### src/rtl/mc_pkg.sv
// mc_pkg: shared encodings for the multicycle
// controller (states, opcodes, control codes).
package mc_pkg;

  typedef enum logic [2:0] {
    S_IF   = 3'd0,
    S_ID   = 3'd1,
    S_EX   = 3'd2,
    S_MEM  = 3'd3,
    S_WB   = 3'd4,
    S_HALT = 3'd5
  } state_e;

  localparam logic [5:0] OP_R   = 6'h00;
  localparam logic [5:0] OP_J   = 6'h02;
  localparam logic [5:0] OP_JAL = 6'h03;
  localparam logic [5:0] OP_BEQ = 6'h04;
  localparam logic [5:0] OP_ORI = 6'h0d;
  localparam logic [5:0] OP_LUI = 6'h0f;
  localparam logic [5:0] OP_LW  = 6'h23;
  localparam logic [5:0] OP_SW  = 6'h2b;

  localparam logic [5:0] FN_SLL  = 6'h00;
  localparam logic [5:0] FN_JR   = 6'h08;
  localparam logic [5:0] FN_ADDU = 6'h21;
  localparam logic [5:0] FN_SUBU = 6'h23;
  localparam logic [5:0] FN_AND  = 6'h24;
  localparam logic [5:0] FN_OR   = 6'h25;
  localparam logic [5:0] FN_SLT  = 6'h2a;

  localparam logic [3:0] ALU_ADDU = 4'd0;
  localparam logic [3:0] ALU_SUBU = 4'd1;
  localparam logic [3:0] ALU_AND  = 4'd2;
  localparam logic [3:0] ALU_OR   = 4'd3;
  localparam logic [3:0] ALU_SLT  = 4'd4;
  localparam logic [3:0] ALU_SLL  = 4'd5;
  localparam logic [3:0] ALU_LUI  = 4'd6;

  localparam logic [2:0] NPC_SEQ = 3'd0;
  localparam logic [2:0] NPC_BEQ = 3'd1;
  localparam logic [2:0] NPC_J   = 3'd2;
  localparam logic [2:0] NPC_JR  = 3'd3;

  localparam logic [1:0] EXT_ZERO  = 2'd0;
  localparam logic [1:0] EXT_SIGN  = 2'd1;
  localparam logic [1:0] EXT_UPPER = 2'd2;

  localparam logic [1:0] MTR_ALU  = 2'd0;
  localparam logic [1:0] MTR_DM   = 2'd1;
  localparam logic [1:0] MTR_LINK = 2'd2;

  localparam logic [2:0] MW_NONE = 3'd0;
  localparam logic [2:0] MW_WORD = 3'd1;

  typedef struct packed {
    logic       PCWr;
    logic       IRWr;
    logic       RegWr;
    logic       RegDst;
    logic [1:0] ExtOp;
    logic       ALUSrc;
    logic [3:0] ALUctr;
    logic [2:0] nPC_sel;
    logic       MemReq;
    logic [2:0] MemWr;
    logic [1:0] MemtoReg;
  } ctrl_t;

  function automatic logic [3:0] alu_of(
    input logic [5:0] fn
  );
    logic [3:0] a;
    case (fn)
      FN_SUBU: a = ALU_SUBU;
      FN_AND:  a = ALU_AND;
      FN_OR:   a = ALU_OR;
      FN_SLT:  a = ALU_SLT;
      FN_SLL:  a = ALU_SLL;
      default: a = ALU_ADDU;
    endcase
    return a;
  endfunction

  function automatic logic is_known(
    input logic [5:0] op,
    input logic [5:0] fn
  );
    logic k;
    case (op)
      OP_R: begin
        case (fn)
          FN_ADDU, FN_SUBU, FN_AND,
          FN_OR, FN_SLT, FN_SLL,
          FN_JR:   k = 1'b1;
          default: k = 1'b0;
        endcase
      end
      OP_ORI, OP_LUI, OP_LW, OP_SW,
      OP_BEQ, OP_J, OP_JAL: k = 1'b1;
      default:              k = 1'b0;
    endcase
    return k;
  endfunction

endpackage

### src/rtl/mc_if.sv
// mc_if: control bundle between the multicycle
// controller (master) and the datapath (slave).
interface mc_if #(
  parameter int CNT_W = 32
);
  logic [5:0]       opcode;
  logic [5:0]       funct;
  logic             MemReady;
  logic             PCWr;
  logic             IRWr;
  logic             RegWr;
  logic             RegDst;
  logic [1:0]       ExtOp;
  logic             ALUSrc;
  logic [3:0]       ALUctr;
  logic [2:0]       nPC_sel;
  logic             MemReq;
  logic [2:0]       MemWr;
  logic [1:0]       MemtoReg;
  logic [1:0]       DMcut_sel;
  logic             Halted;
  logic [CNT_W-1:0] InstrCnt;
  logic [2:0]       State;

  modport master (
    input  opcode, funct, MemReady,
    output PCWr, IRWr, RegWr, RegDst,
    output ExtOp, ALUSrc, ALUctr,
    output nPC_sel, MemReq, MemWr,
    output MemtoReg, DMcut_sel,
    output Halted, InstrCnt, State
  );

  modport slave (
    output opcode, funct, MemReady,
    input  PCWr, IRWr, RegWr, RegDst,
    input  ExtOp, ALUSrc, ALUctr,
    input  nPC_sel, MemReq, MemWr,
    input  MemtoReg, DMcut_sel,
    input  Halted, InstrCnt, State
  );
endinterface

### src/rtl/mc_decode.sv
// mc_decode: combinational map from state and
// latched op/funct to the datapath control vector.
module mc_decode
  import mc_pkg::*;
(
  input  state_e     i_state,
  input  logic [5:0] i_op,
  input  logic [5:0] i_funct,
  input  logic       i_mem_ready,
  output ctrl_t      o_ctrl
);

  logic w_r_alu;
  logic w_jr;
  logic w_mem;
  logic w_busy;
  ctrl_t w_c;

  assign w_jr    = (i_op == OP_R) && (i_funct == FN_JR);
  assign w_r_alu = (i_op == OP_R) && !w_jr;
  assign w_mem   = (i_op == OP_LW) || (i_op == OP_SW);
  assign w_busy  = (i_state == S_EX) ||
                   (i_state == S_MEM) ||
                   (i_state == S_WB);

  // ALU operand setup is held from EX through WB
  // so the result and address stay stable.
  always_comb begin
    w_c = '0;
    if (w_busy) begin
      unique case (1'b1)
        w_r_alu: w_c.ALUctr = alu_of(i_funct);
        (i_op == OP_ORI): begin
          w_c.ALUSrc = 1'b1;
          w_c.ExtOp  = EXT_ZERO;
          w_c.ALUctr = ALU_OR;
        end
        (i_op == OP_LUI): begin
          w_c.ALUSrc = 1'b1;
          w_c.ExtOp  = EXT_UPPER;
          w_c.ALUctr = ALU_LUI;
        end
        w_mem: begin
          w_c.ALUSrc = 1'b1;
          w_c.ExtOp  = EXT_SIGN;
          w_c.ALUctr = ALU_ADDU;
        end
        default: ;
      endcase
    end
    unique case (i_state)
      S_IF: w_c.IRWr = 1'b1;
      S_EX: begin
        unique case (1'b1)
          (i_op == OP_BEQ): begin
            w_c.ALUctr  = ALU_SUBU;
            w_c.nPC_sel = NPC_BEQ;
            w_c.PCWr    = 1'b1;
          end
          (i_op == OP_J): begin
            w_c.nPC_sel = NPC_J;
            w_c.PCWr    = 1'b1;
          end
          (i_op == OP_JAL): begin
            w_c.nPC_sel  = NPC_J;
            w_c.MemtoReg = MTR_LINK;
            w_c.RegWr    = 1'b1;
            w_c.PCWr     = 1'b1;
          end
          w_jr: begin
            w_c.nPC_sel = NPC_JR;
            w_c.PCWr    = 1'b1;
          end
          default: ;
        endcase
      end
      S_MEM: begin
        w_c.MemReq = 1'b1;
        if (i_op == OP_SW) begin
          w_c.MemWr = MW_WORD;
          w_c.PCWr  = i_mem_ready;
        end
      end
      S_WB: begin
        w_c.RegWr  = 1'b1;
        w_c.PCWr   = 1'b1;
        w_c.RegDst = (i_op == OP_R);
        w_c.MemtoReg = (i_op == OP_LW) ?
                       MTR_DM : MTR_ALU;
      end
      default: ;
    endcase
  end

  assign o_ctrl = w_c;

endmodule

### src/rtl/mc_controller.sv
// mc_controller: multicycle sequencer holding state,
// op/funct latches, retire counter and halt flag.
module mc_controller
  import mc_pkg::*;
#(
  parameter int CNT_W = 32
) (
  input  logic Clk,
  input  logic Reset,
  mc_if.master bus
);

  state_e           r_state;
  state_e           w_next;
  logic [5:0]       r_op;
  logic [5:0]       r_funct;
  logic [CNT_W-1:0] r_cnt;
  logic             r_halted;
  ctrl_t            w_ctrl;
  logic             w_to_mem;
  logic             w_to_if;

  localparam logic [CNT_W-1:0] ONE =
    {{(CNT_W-1){1'b0}}, 1'b1};

  mc_decode u_dec (
    .i_state     (r_state),
    .i_op        (r_op),
    .i_funct     (r_funct),
    .i_mem_ready (bus.MemReady),
    .o_ctrl      (w_ctrl)
  );

  assign w_to_mem = (r_op == OP_LW) ||
                    (r_op == OP_SW);
  assign w_to_if  = (r_op == OP_BEQ) ||
                    (r_op == OP_J) ||
                    (r_op == OP_JAL) ||
                    ((r_op == OP_R) &&
                     (r_funct == FN_JR));

  // State register; reset wins over any transition.
  always_ff @(posedge Clk) begin
    if (Reset) r_state <= S_IF;
    else       r_state <= w_next;
  end

  // Next-state selection.
  always_comb begin
    w_next = r_state;
    unique case (r_state)
      S_IF: w_next = S_ID;
      S_ID: w_next = is_known(bus.opcode, bus.funct)
                     ? S_EX : S_HALT;
      S_EX: begin
        if (w_to_mem)     w_next = S_MEM;
        else if (w_to_if) w_next = S_IF;
        else              w_next = S_WB;
      end
      S_MEM: begin
        if (bus.MemReady)
          w_next = (r_op == OP_SW) ? S_IF : S_WB;
      end
      S_WB:   w_next = S_IF;
      S_HALT: w_next = S_HALT;
      default: w_next = S_IF;
    endcase
  end

  // Instruction latch, retire counter, sticky halt.
  always_ff @(posedge Clk) begin
    if (Reset) begin
      r_op     <= '0;
      r_funct  <= '0;
      r_cnt    <= '0;
      r_halted <= 1'b0;
    end else begin
      if (r_state == S_ID) begin
        r_op    <= bus.opcode;
        r_funct <= bus.funct;
      end
      if (w_ctrl.PCWr) r_cnt <= r_cnt + ONE;
      if (w_next == S_HALT) r_halted <= 1'b1;
    end
  end

  assign bus.PCWr      = w_ctrl.PCWr;
  assign bus.IRWr      = w_ctrl.IRWr;
  assign bus.RegWr     = w_ctrl.RegWr;
  assign bus.RegDst    = w_ctrl.RegDst;
  assign bus.ExtOp     = w_ctrl.ExtOp;
  assign bus.ALUSrc    = w_ctrl.ALUSrc;
  assign bus.ALUctr    = w_ctrl.ALUctr;
  assign bus.nPC_sel   = w_ctrl.nPC_sel;
  assign bus.MemReq    = w_ctrl.MemReq;
  assign bus.MemWr     = w_ctrl.MemWr;
  assign bus.MemtoReg  = w_ctrl.MemtoReg;
  assign bus.DMcut_sel = 2'b00;
  assign bus.Halted    = r_halted;
  assign bus.InstrCnt  = r_cnt;
  assign bus.State     = r_state;

endmodule

### src/flat_wrapper.sv
// flat-port wrapper written by rule: the top's interface ports become plain ports
module mc_controller_flat import mc_pkg::*;
#(
  parameter int CNT_W = 32
)
  (Clk, Reset, bus_opcode, bus_funct, bus_MemReady, bus_PCWr, bus_IRWr, bus_RegWr, bus_RegDst, bus_ExtOp, bus_ALUSrc, bus_ALUctr, bus_nPC_sel, bus_MemReq, bus_MemWr, bus_MemtoReg, bus_DMcut_sel, bus_Halted, bus_InstrCnt, bus_State);
  mc_if #(.CNT_W(CNT_W)) bus_i ();
  input  logic Clk;
  input  logic Reset;
  input wire logic [$bits(bus_i.opcode)-1:0] bus_opcode;
  input wire logic [$bits(bus_i.funct)-1:0] bus_funct;
  input wire logic [$bits(bus_i.MemReady)-1:0] bus_MemReady;
  output wire logic [$bits(bus_i.PCWr)-1:0] bus_PCWr;
  output wire logic [$bits(bus_i.IRWr)-1:0] bus_IRWr;
  output wire logic [$bits(bus_i.RegWr)-1:0] bus_RegWr;
  output wire logic [$bits(bus_i.RegDst)-1:0] bus_RegDst;
  output wire logic [$bits(bus_i.ExtOp)-1:0] bus_ExtOp;
  output wire logic [$bits(bus_i.ALUSrc)-1:0] bus_ALUSrc;
  output wire logic [$bits(bus_i.ALUctr)-1:0] bus_ALUctr;
  output wire logic [$bits(bus_i.nPC_sel)-1:0] bus_nPC_sel;
  output wire logic [$bits(bus_i.MemReq)-1:0] bus_MemReq;
  output wire logic [$bits(bus_i.MemWr)-1:0] bus_MemWr;
  output wire logic [$bits(bus_i.MemtoReg)-1:0] bus_MemtoReg;
  output wire logic [$bits(bus_i.DMcut_sel)-1:0] bus_DMcut_sel;
  output wire logic [$bits(bus_i.Halted)-1:0] bus_Halted;
  output wire logic [$bits(bus_i.InstrCnt)-1:0] bus_InstrCnt;
  output wire logic [$bits(bus_i.State)-1:0] bus_State;
  assign bus_i.opcode = bus_opcode;
  assign bus_i.funct = bus_funct;
  assign bus_i.MemReady = bus_MemReady;
  assign bus_PCWr = bus_i.PCWr;
  assign bus_IRWr = bus_i.IRWr;
  assign bus_RegWr = bus_i.RegWr;
  assign bus_RegDst = bus_i.RegDst;
  assign bus_ExtOp = bus_i.ExtOp;
  assign bus_ALUSrc = bus_i.ALUSrc;
  assign bus_ALUctr = bus_i.ALUctr;
  assign bus_nPC_sel = bus_i.nPC_sel;
  assign bus_MemReq = bus_i.MemReq;
  assign bus_MemWr = bus_i.MemWr;
  assign bus_MemtoReg = bus_i.MemtoReg;
  assign bus_DMcut_sel = bus_i.DMcut_sel;
  assign bus_Halted = bus_i.Halted;
  assign bus_InstrCnt = bus_i.InstrCnt;
  assign bus_State = bus_i.State;
  mc_controller #(.CNT_W(CNT_W)) u_core (.Clk(Clk), .Reset(Reset), .bus(bus_i));
endmodule
### config.mk
export PLATFORM = asap7
export DESIGN_NAME = mc_controller_flat
export DESIGN_NICKNAME = d
export VERILOG_FILES = /design/src/rtl/mc_pkg.sv /design/src/rtl/mc_if.sv /design/src/rtl/mc_decode.sv /design/src/rtl/mc_controller.sv /design/src/flat_wrapper.sv
export SDC_FILE = /design/constraint.sdc
export NUM_CORES = 1
export LEC_CHECK = 0
export BUFFER_PORTS_ARGS = -buffer_cell BUFx2_ASAP7_75t_R
export CORE_MARGIN = 1.2
export CORE_UTILIZATION = 56
export CORNER = WC
export CTS_BUF_LIST = BUFx16f_ASAP7_75t_R
export DETAILED_ROUTE_END_ITERATION = 10
export GPL_TIMING_DRIVEN = 0
export HOLD_SLACK_MARGIN = 12.0
export PLACE_DENSITY_LB_ADDON = 0.2
export SLEW_MARGIN = 5
export SYNTH_ARGS = -nofsm -noshare
export SYNTH_HDL_FRONTEND = slang
export SYNTH_SLANG_ARGS = --single-unit
### constraint.sdc
# times in ps, capacitances in fF
create_clock -name Clk -period 680 [get_ports Clk]
set_input_delay 34 -clock Clk [delete_from_list [all_inputs] [get_ports Clk]]
set_output_delay 34 -clock Clk [all_outputs]
set_load 5 [all_outputs]
==> summary.md, run 1 <==
| Metric | Value |
|---|---|
| Final Hold Vio Count | `0` |
| Slew Limit Fails | `0` |
| Die Wd | `11.1 um` |
| Clk slew on worst S/H paths | `16 ps` |
| Sequential share of the synthesized area | `32.7%` |
| Port bufs | `65` |
| Peak supply drop | `2.02 mV` |
| Mapped Area | `42.8 um2` |
| Fin nets | `467` |
| Share of layout cells above drive strength 1 | `37.5%` |
| Area grow syn2layout | `19.9%` |
| Min Tclk post-route | `553 ps` |
| M2 Resource Use GR | `20.4%` |
| Vias in the first global route | `3361` |
| Synth Instances | `375` |
| Final setup violation count | `0` |
| CP arrival | `519 ps` |
| Hold WC Path Type | `input port to flip-flop` |
| Htree depth | `2` |
| Die Footprint | `124 um2` |
| R2r startpoint | `u_core.bus.InstrCnt[3]` |
| M2 WL | `350 um` |
| DR vias/cell | `7.01` |
| Worst slew pin tran | `93.6 ps` |
| Via count | `3611` |
| TritonCTS buffer count | `5` |
| Gr ovfl total | `0` |
| Fmax | `1.81 GHz` |
| Clk Tree Root Cell | `BUFx16f` |
| Clock latency on the worst-skew pair | `57 ps` |
| Worst Setup SP | `u_core.bus.State[1]` |
| FF+latch count, synth | `48` |
| Clock Sinks | `48` |
| Starting density of the core | `58.9%` |
| Yosys top cell area share | `32.7%` |
| Outcome | `finished clean` |
| Avg Synthesized Cell Area | `0.114 um2` |
| Yosys cell types | `30` |
| Worst Clk Skew | `3.81 ps` |
| Largest net degree at the start of global routing | `14` |
| GRT Util Overall | `8.94%` |
| M4 WL | `99 um` |
| Max transition margin | `70.7%` |
| Core area | `72.8 um2` |
| Global-route wire length before repair | `1480 um` |
| Crit path required time | `646 ps` |
| Worst Hold Launch | `Reset` |
| Post-CTS Setup Bufs | `0` |
| RSZ-0062 raised after global routing | `false` |
| M3 Use GR | `17.5%` |
| Dominant synthesized flop cell | `DFFHQNx1` |
| Routed len/inst | `1.76 um` |
| Pre-Repair DR Iteration Count | `3` |
| Overall routed net length | `906 um` |
| Fin crit share | `81.4%` |
| I/O pins | `73` |
| Reg2reg setup slack | `131 ps` |
| Row cnt | `31` |
| GR Util M4 | `2.89%` |
| Post_cts resized | `0` |
| GR peak layer | `M2` |
| Crit path capture type | `primary output` |
| Leak Pwr | `0.693 uW` |
| Starting DRT DRC Count | `141` |
| CTS hold repair buffers | `0` |
| TritonCTS clock tree | `built` |
| Number of diodes | `0` |
| Max Root-Sink Buffers | `2` |
| Power Density | `5090 nW/um2` |
| Crit Path Category | `flip-flop to primary output` |
| Hpwl dp | `719 um` |
| Routability cong. | `0.552` |
| Detail Route Antenna Nets | `0` |
| Die span in y | `11.1 um` |
| Setup_tns | `0 ps` |
| Fraction of registers with async set/reset | `0%` |
| Syn. warnings | `1` |
| M3 wire length | `417 um` |
| Synth area leaders | `DFFHQNx1, BUFx2, INVx1, OR3x1, AND3x1` |
| Final routed DRC violation total | `0` |
| Startpoint types | `flip-flop` |
| Post-synth top area cell | `DFFHQNx1` |
| Number of max-cap violations | `0` |
| Max Fanout on Critical Path | `10` |
| Overall power | `262 uW` |
==> layer usage <==
layer  share of wire [%]  vias to the layer above
M7                     0                        -
M1                     -                     1428
M4                    11                       41
M6                     0                        0
M3                    46                      247
M5                   4.3                        0
M2                    39                     1895
==> stage by stage <==
step	util, %	instance area, um2	cells	hold slack (ps)	worst slack, ps
final	70.6	51.4	515	30.3	127
after global routing	70.6	51.4	515	33.1	105
after CTS	70.6	51.4	515	31.7	129
after detailed placement	68.2	49.6	507	79.2	132
after global placement	68.2	49.6	507	77.6	131
after floorplan	-	43.1	380	74.4	144
==> registers in the layout (all words and copies together), names as in the netlist <==
name,flops
u_core.bus.Halted,1
u_core.bus.InstrCnt,32
u_core.bus.State,3
u_core.r_funct,6
u_core.r_op,6
==> synthesized netlist by cell type (2+ instances only) <==
cell type   n
AND2x2     10
AND3x1     25
AND4x1      6
AO21x1     19
AO31x2      2
AOI211x1    4
AOI21x1    13
BUFx2      38
BUFx3       2
DFFHQNx1   48
INVx1      57
NAND2x1    13
NOR2x1     16
OA211x2    17
OA21x2     16
OAI21x1    13
OR2x2      11
OR3x1      26
OR4x1      19
OR5x1       9
XNOR2x2     2
==> worst paths after layout <==
kind                                                end  depth (start not counted)
worst max-delay path                           bus_PCWr                          8
worst min-delay path            u_core.bus.InstrCnt[17]                          3
worst max register to register  u_core.bus.InstrCnt[25]                          7
worst min register to register        u_core.bus.Halted                          1
==> logic make-up after synthesis <==
kind of cell           after synthesis  share of synthesized area, %
flip-flops                          48                          32.7
buffers and inverters               97                          12.7
AND/OR/NAND/NOR                    138                          30.1
AO/OA/AOI/OAI                       89                          23.7
XOR/XNOR                             2                         0.749
other                                1                         0.102
==> power breakdown <==
part | switching, uW | internal [uW]
Combinational | 55.6 | 46.3
Sequential | 11.2 | 83.5
Clock | 24.0 | 40.4
==> layout make-up <==
class / count / area, um2
Buffer: 40 / 2.95
Clock buffer: 5 / 1.60
Clock inverter: 3 / 0.146
Fill cell: 445 / 21.4
Inverter: 57 / 2.49
Multi-Input combinational cell: 229 / 23.4
Sequential cell: 48 / 14.0
Tap cell: 62 / 1.81
Tie cell: 6 / 0.262
Timing Repair Buffer: 65 / 4.74
==> cells in the final DEF (no fill, tap or decap), types with 2 or more instances in the layout <==
cell type	synthesis	routed
AND2x2	10	10
AND3x1	25	25
AND4x1	6	6
AO21x1	19	19
AO31x2	2	2
AOI211x1	4	4
AOI21x1	13	13
BUFx16f	0	5
BUFx2	38	103
BUFx3	2	2
DFFHQNx1	48	48
INVx1	57	59
NAND2x1	13	13
NOR2x1	16	16
OA211x2	17	17
OA21x2	16	16
OAI21x1	13	13
OR2x2	11	11
OR3x1	26	26
OR4x1	19	19
OR5x1	9	9
TIELOx1	1	6
XNOR2x2	2	2
==> worst max-delay path, cell delays in order, from the launching register on <==
cell and delay [ps]:
DFFHQNx1 99, INVx1 50, AND3x1 36, BUFx2 36
AO33x2 67, AOI21x1 39, INVx1 26, BUFx2 54
BUFx2 54
No activity file was read; power rests on OpenSTA's default activity.
==> run 2: changes to the inputs <==
--- a/config.mk
+++ b/config.mk
@@ -5,6 +5,7 @@
 export SDC_FILE = /design/constraint.sdc
 export NUM_CORES = 1
 export LEC_CHECK = 0
+export ABC_AREA = 1
 export BUFFER_PORTS_ARGS = -buffer_cell BUFx2_ASAP7_75t_R
 export CORE_MARGIN = 1.2
 export CORE_UTILIZATION = 56
==> constraint.sdc (replaced) <==
# times in ps, capacitances in fF
create_clock -name Clk -period 550 [get_ports Clk]
set_input_delay 27.5 -clock Clk [delete_from_list [all_inputs] [get_ports Clk]]
set_output_delay 27.5 -clock Clk [all_outputs]
set_load 5 [all_outputs]
==> run 2 against run 1 <==
  * Clock power up 60%
  * Flip-flop and latch count stayed put
  * Worst hold slack worse by 17 ps
  * Critical path depth unchanged
  * Critical path type unchanged
  * Combinational power fell by 43%
  * First-iteration DRC count is 26% lower
  * Clock skew down 0.13 ps
  * Synthesized cell count grew 12%
  * Area after synthesis up 9.9%
==> summary.md, run 2 <==
| Metric | Value |
|---|---|
| Outcome | `finished clean` |
| Yosys cell types | `35` |
| Hold slack | `13.4 ps` |
| Post_cts resized | `0` |
| Most common cell after layout, fill and taps aside | `BUFx2` |
| Cell Chain, Critical Path | `NAND2x1 -> NOR2x1 -> NAND2x1 -> NOR2x1 -> OAI21x1 -> NAND2x2 -> BUFx12f -> BUFx2` |
| Synth area leaders | `DFFHQNx1, NOR2x1, INVx1, NAND2x1, OA21x2` |
| DP Worst Slack | `57.9 ps` |
| Starting DRT DRC Count | `104` |
| Power Density | `4540 nW/um2` |
| GRT Util Overall | `8.19%` |
| Synth Instances | `420` |
| Row cnt | `33` |
| Max transition margin | `55.1%` |
| Fraction of registers with async set/reset | `0%` |
| Largest net degree at the start of global routing | `17` |
| Mapped Area | `47.1 um2` |
| Synth cell count leaders | `INVx1, NOR2x1, DFFHQNx1` |
| Gr ovfl total | `0` |
| Crit path required time | `523 ps` |
| Number of flip-flops in the largest register | `32` |
| Routed len/inst | `1.57 um` |
| Number of max-cap violations | `0` |
| Post-synth top area cell | `DFFHQNx1` |
| DR vias/cell | `6.31` |
| Pre-Repair DR Iteration Count | `4` |
| Final Hold Vio Count | `0` |
| CP arrival | `485 ps` |
| Syn. warnings | `1` |
| FF+latch count, synth | `48` |
| Setup_tns | `0 ps` |
| Post-CTS Setup Bufs | `0` |
| Yosys top cell area share | `29.7%` |
| Overall routed net length | `889 um` |
| Max Fanout on Critical Path | `10` |
| Worst Clk Skew | `3.68 ps` |
| Leak Pwr | `0.765 uW` |
| Clk Tree Root Cell | `BUFx16f` |
| Fin crit share | `93.1%` |
| Die Wd | `11.6 um` |
| Final routed DRC violation total | `0` |
| Max Root-Sink Buffers | `2` |
| Min Tclk post-route | `512 ps` |
| Startpoint types | `flip-flop` |
| Setup WS post-layout | `37.9 ps` |
| Port bufs | `65` |
| Overall power | `256 uW` |
| Share of layout cells above drive strength 1 | `33.1%` |
| Routability cong. | `0.552` |
| Sequential share of the synthesized area | `29.7%` |
| RSZ-0062 raised after global routing | `false` |
| Detail Route Antenna Nets | `0` |
| Area grow syn2layout | `19.8%` |
| Peak supply drop | `1.83 mV` |
| Slew Limit Fails | `0` |
| Most frequent cells in the layout | `BUFx2, INVx1, NOR2x1, DFFHQNx1, NAND2x1` |
| Htree depth | `2` |
| TritonCTS buffer count | `5` |
| Fmax | `1.95 GHz` |
| Slowest cell on the critical path | `DFFHQNx1` |
| Hpwl dp | `726 um` |
| Core area | `81.3 um2` |
| Via count | `3563` |
| Clock Sinks | `48` |
| Hold WC Path Type | `input port to flip-flop` |
| Dominant synthesized flop cell | `DFFHQNx1` |
| Worst slew pin tran | `144 ps` |
| CTS hold repair buffers | `1` |
| Crit Path Category | `flip-flop to primary output` |
| Fin nets | `513` |
| Clock latency on the worst-skew pair | `57 ps` |
| Vias in the first global route | `3491` |
| Crit path capture type | `primary output` |
| Number of diodes | `0` |
| Final setup violation count | `0` |
| Most frequent cell after synthesis | `INVx1` |
| Die Footprint | `134 um2` |
| TritonCTS clock tree | `built` |
| Clk slew on worst S/H paths | `18 ps` |
| I/O pins | `73` |
| Starting density of the core | `57.9%` |
| Worst path max stage delay | `92 ps` |
| Global-route wire length before repair | `1490 um` |
| Avg Synthesized Cell Area | `0.112 um2` |
| Die span in y | `11.6 um` |
-- run 2: changes by cell type in the layout (fill, tap and decap cells not counted), moves of 11 or more --
cell and delta:
AND2x2 +11, BUFx2 -23, INVx1 +11, NAND2x1 +22
NOR2x1 +34, OA211x2 -16, OA21x2 +14, OR3x1 -18
OR4x1 -18
-- run 2: metrics by stage --
stage / std cells / instance area, um2 / utilization (%)
2_1_floorplan: 425 / 47.3 / -
3_3_place_gp: 556 / 54.0 / 66.4
3_5_place_dp: 556 / 54.0 / 66.4
4_1_cts: 565 / 56.4 / 69.3
5_1_grt: 565 / 56.4 / 69.3
6_report: 565 / 56.4 / 69.3
-- run 2: cell families (layout without fill, tap and decap cells) --
logic type,after synthesis,after routing,synth area share [%]
XOR/XNOR,2,2,0.681
AO/OA/AOI/OAI,99,99,22.7
flip-flops,48,48,29.7
other,1,6,0.0929
AND/OR/NAND/NOR,174,174,35.5
buffers and inverters,96,170,11.3
-- run 2: final cells by class --
type	count	area, um2
Fill cell	456	24.9
Multi-Input combinational cell	275	27.7
Clock inverter	1	0.102
Buffer	19	1.81
Clock buffer	7	2.25
Tap cell	66	1.92
Sequential cell	48	14.0
Tie cell	6	0.262
Timing Repair Buffer	66	4.81
Inverter	77	3.53
-- run 2: worst max-delay path: cells and delay by family, from the launching register on --
kind | cells | cell delay (ps)
buffers and inverters | 2 | 89
and+or+nand+nor | 5 | 196
AOI/OAI and AO/OA | 1 | 46
DFF | 1 | 92
-- run 2: worst paths after layout --
path / depth (start not counted) / from / endpoint / slack, ps
setup / recovery: 8 / u_core.r_op[5] / bus_PCWr / 38
hold / removal: 2 / bus_opcode[4] / u_core.r_op[4] / 13
setup reg to reg: 9 / u_core.r_op[5] / u_core.bus.InstrCnt[22] / 60
hold reg to reg: 1 / u_core.bus.InstrCnt[16] / u_core.bus.InstrCnt[16] / 88
-- run 2: where the power goes --
| part | switching (uW) | internal (uW) | total (uW) |
|---|---|---|---|
| Sequential | 4.85 | 90.2 | 95.1 |
| Clock | 33.4 | 69.3 | 103 |
| Combinational | 34.3 | 23.4 | 58.2 |
-- run 2: per-layer routing --
layer,vias to the layer above,global-route usage (%),routed length (um)
M4,49,2.57,78
M3,177,17.5,440
M1,1487,-,-
M7,-,0,0
M6,0,0,0
M5,0,2.53,42
M2,1850,17.0,328
==> run 3: changes to the inputs <==
--- a/config.mk
+++ b/config.mk
@@ -7,6 +7,7 @@
 export LEC_CHECK = 0
 export ABC_AREA = 1
 export BUFFER_PORTS_ARGS = -buffer_cell BUFx2_ASAP7_75t_R
+export CORE_ASPECT_RATIO = 1.5
 export CORE_MARGIN = 1.2
 export CORE_UTILIZATION = 56
 export CORNER = WC
==> run 3 against run 2 <==
  * Sequential share of layout area down 0.064 points
  * Maximum frequency shrank 1.3%
  * Clock skew about the same
  * Largest power group is now registers
  * Highest routed layer unchanged
==> summary.md, run 3 (synthesized netlist as in run 2, its figures left out) <==
| Metric | Value |
|---|---|
| Htree depth | `2` |
| Overall routed net length | `915 um` |
| Gr ovfl total | `0` |
| Detail Route Antenna Nets | `0` |
| CP arrival | `491 ps` |
| Max Root-Sink Buffers | `2` |
| Slowest cell on the critical path | `DFFHQNx1` |
| RSZ-0062 raised after global routing | `false` |
| I/O pins | `73` |
| Setup_tns | `0 ps` |
| Clock latency on the worst-skew pair | `57 ps` |
| Crit Path Category | `flip-flop to primary output` |
| Crit path required time | `523 ps` |
| Core area | `81.9 um2` |
| Max Fanout on Critical Path | `10` |
| Final instance area | `56.5 um2` |
| Worst slew pin tran | `144 ps` |
| Fin nets | `513` |
| Hpwl dp | `745 um` |
| Max transition margin | `55.1%` |
| Final routed DRC violation total | `0` |
| Most frequent cells in the layout | `BUFx2, INVx1, NOR2x1, DFFHQNx1, NAND2x1` |
| Vias in the first global route | `3544` |
| GR peak layer | `M3` |
| Leak Pwr | `0.757 uW` |
| Row cnt | `41` |
| Final setup violation count | `0` |
| Hold WC Path Type | `input port to flip-flop` |
| Die Footprint | `135 um2` |
| Most common cell after layout, fill and taps aside | `BUFx2` |
| Number of flip-flops in the largest register | `32` |
| Overall power | `245 uW` |
| Worst Clk Skew | `3.70 ps` |
| Outcome | `finished clean` |
| Clk Tree Root Cell | `BUFx16f` |
| Power Density | `4330 nW/um2` |
| Area grow syn2layout | `20.1%` |
| GRT Util Overall | `8.53%` |
| Fmax | `1.93 GHz` |
| Global-route wire length before repair | `1490 um` |
| Number of diodes | `0` |
| Fin crit share | `94.4%` |
| Die span in y | `13.6 um` |
| Slew Limit Fails | `0` |
| Cell Chain, Critical Path | `NAND2x1 -> NOR2x1 -> NAND2x1 -> NOR2x1 -> OAI21x1 -> NAND2x2 -> BUFx12f -> BUFx2` |
| TritonCTS clock tree | `built` |
| Port bufs | `65` |
| TritonCTS buffer count | `5` |
| DR vias/cell | `6.13` |
| Min Tclk post-route | `519 ps` |
| GR Util M4 | `2.15%` |
| Via count | `3562` |
| Number of max-cap violations | `0` |
| Pre-Repair DR Iteration Count | `3` |
| Clock Sinks | `48` |
| Routability cong. | `0.575` |
| Starting DRT DRC Count | `19` |
| Routed len/inst | `1.57 um` |
| Largest net degree at the start of global routing | `15` |
| Startpoint types | `flip-flop` |
| Worst path max stage delay | `93 ps` |
| Area of placed instances | `54.4 um2` |
| Crit path capture type | `primary output` |
| Peak supply drop | `1.99 mV` |
| Die Wd | `9.89 um` |
| M3 Use GR | `20.7%` |
| Starting density of the core | `57.5%` |
| Clk slew on worst S/H paths | `17 ps` |
| Final Hold Vio Count | `0` |
| M2 Resource Use GR | `14.6%` |
| Share of layout cells above drive strength 1 | `32.9%` |
-- run 3: changes by cell type in the layout (fill, tap and decap cells not counted) --
cell,delta
INVx5,-1
BUFx16f,-1
INVx2,+1
INVx1,+1
-- run 3: stage by stage --
step | hold slack [ps] | cells | worst slack [ps] | utilization (%)
after floorplan | 44.6 | 425 | 71.2 | -
after detailed placement | 72.4 | 572 | 56.5 | 66.5
final | 13.2 | 581 | 31.0 | 69.0
after global routing | 13.0 | 581 | 10.3 | 69.0
after CTS | 12.5 | 581 | 30.5 | 69.0
after global placement | 72.5 | 572 | 66.0 | 66.5
-- run 3: cell type report --
cell class	count	area, um2
Multi-Input combinational cell	275	27.7
Fill cell	471	25.4
Clock inverter	2	0.102
Tap cell	82	2.39
Inverter	77	3.53
Tie cell	6	0.262
Buffer	19	1.81
Clock buffer	6	1.92
Timing Repair Buffer	66	4.81
Sequential cell	48	14.0
-- run 3: worst paths after layout --
| kind | start | end | slack, ps | cells after the start |
|---|---|---|---|---|
| worst min register to register | u_core.bus.InstrCnt[16] | u_core.bus.InstrCnt[16] | 86 | 1 |
| worst min-delay path | bus_opcode[4] | u_core.r_op[4] | 13 | 2 |
| worst max register to register | u_core.r_op[5] | u_core.bus.InstrCnt[22] | 60 | 9 |
| worst max-delay path | u_core.r_op[5] | bus_PCWr | 31 | 8 |
-- run 3: power by group --
group	internal (uW)	leakage (uW)	switching, uW	total [uW]
Combinational	23.4	0.589	34.5	58.5
Clock	59.3	0.0435	31.8	91.1
Sequential	90.2	0.125	4.84	95.2
Total	173	0.757	71.1	245
-- run 3: what timing repair did --
| item | in CTS | in global routing |
|---|---|---|
| hold buffers | 1 | 0 |
| setup buffers | 0 | 0 |
| gates resized for setup | 0 | 0 |
| endpoints found under the hold margin | 1 | 0 |
-- run 3: critical path: cells and delay by family (launching register included) --
family	cells	cell delay, ps
simple gates	5	200
flops	1	93
buf+inv	2	89
compound gates	1	48
-- run 3: metal layers --
layer  part of all wire [%]  wire [um]
M2                       32        292
M3                       55        507
M4                      7.4         68
M5                      5.1         47
M6                        0          0
M7                        0          0
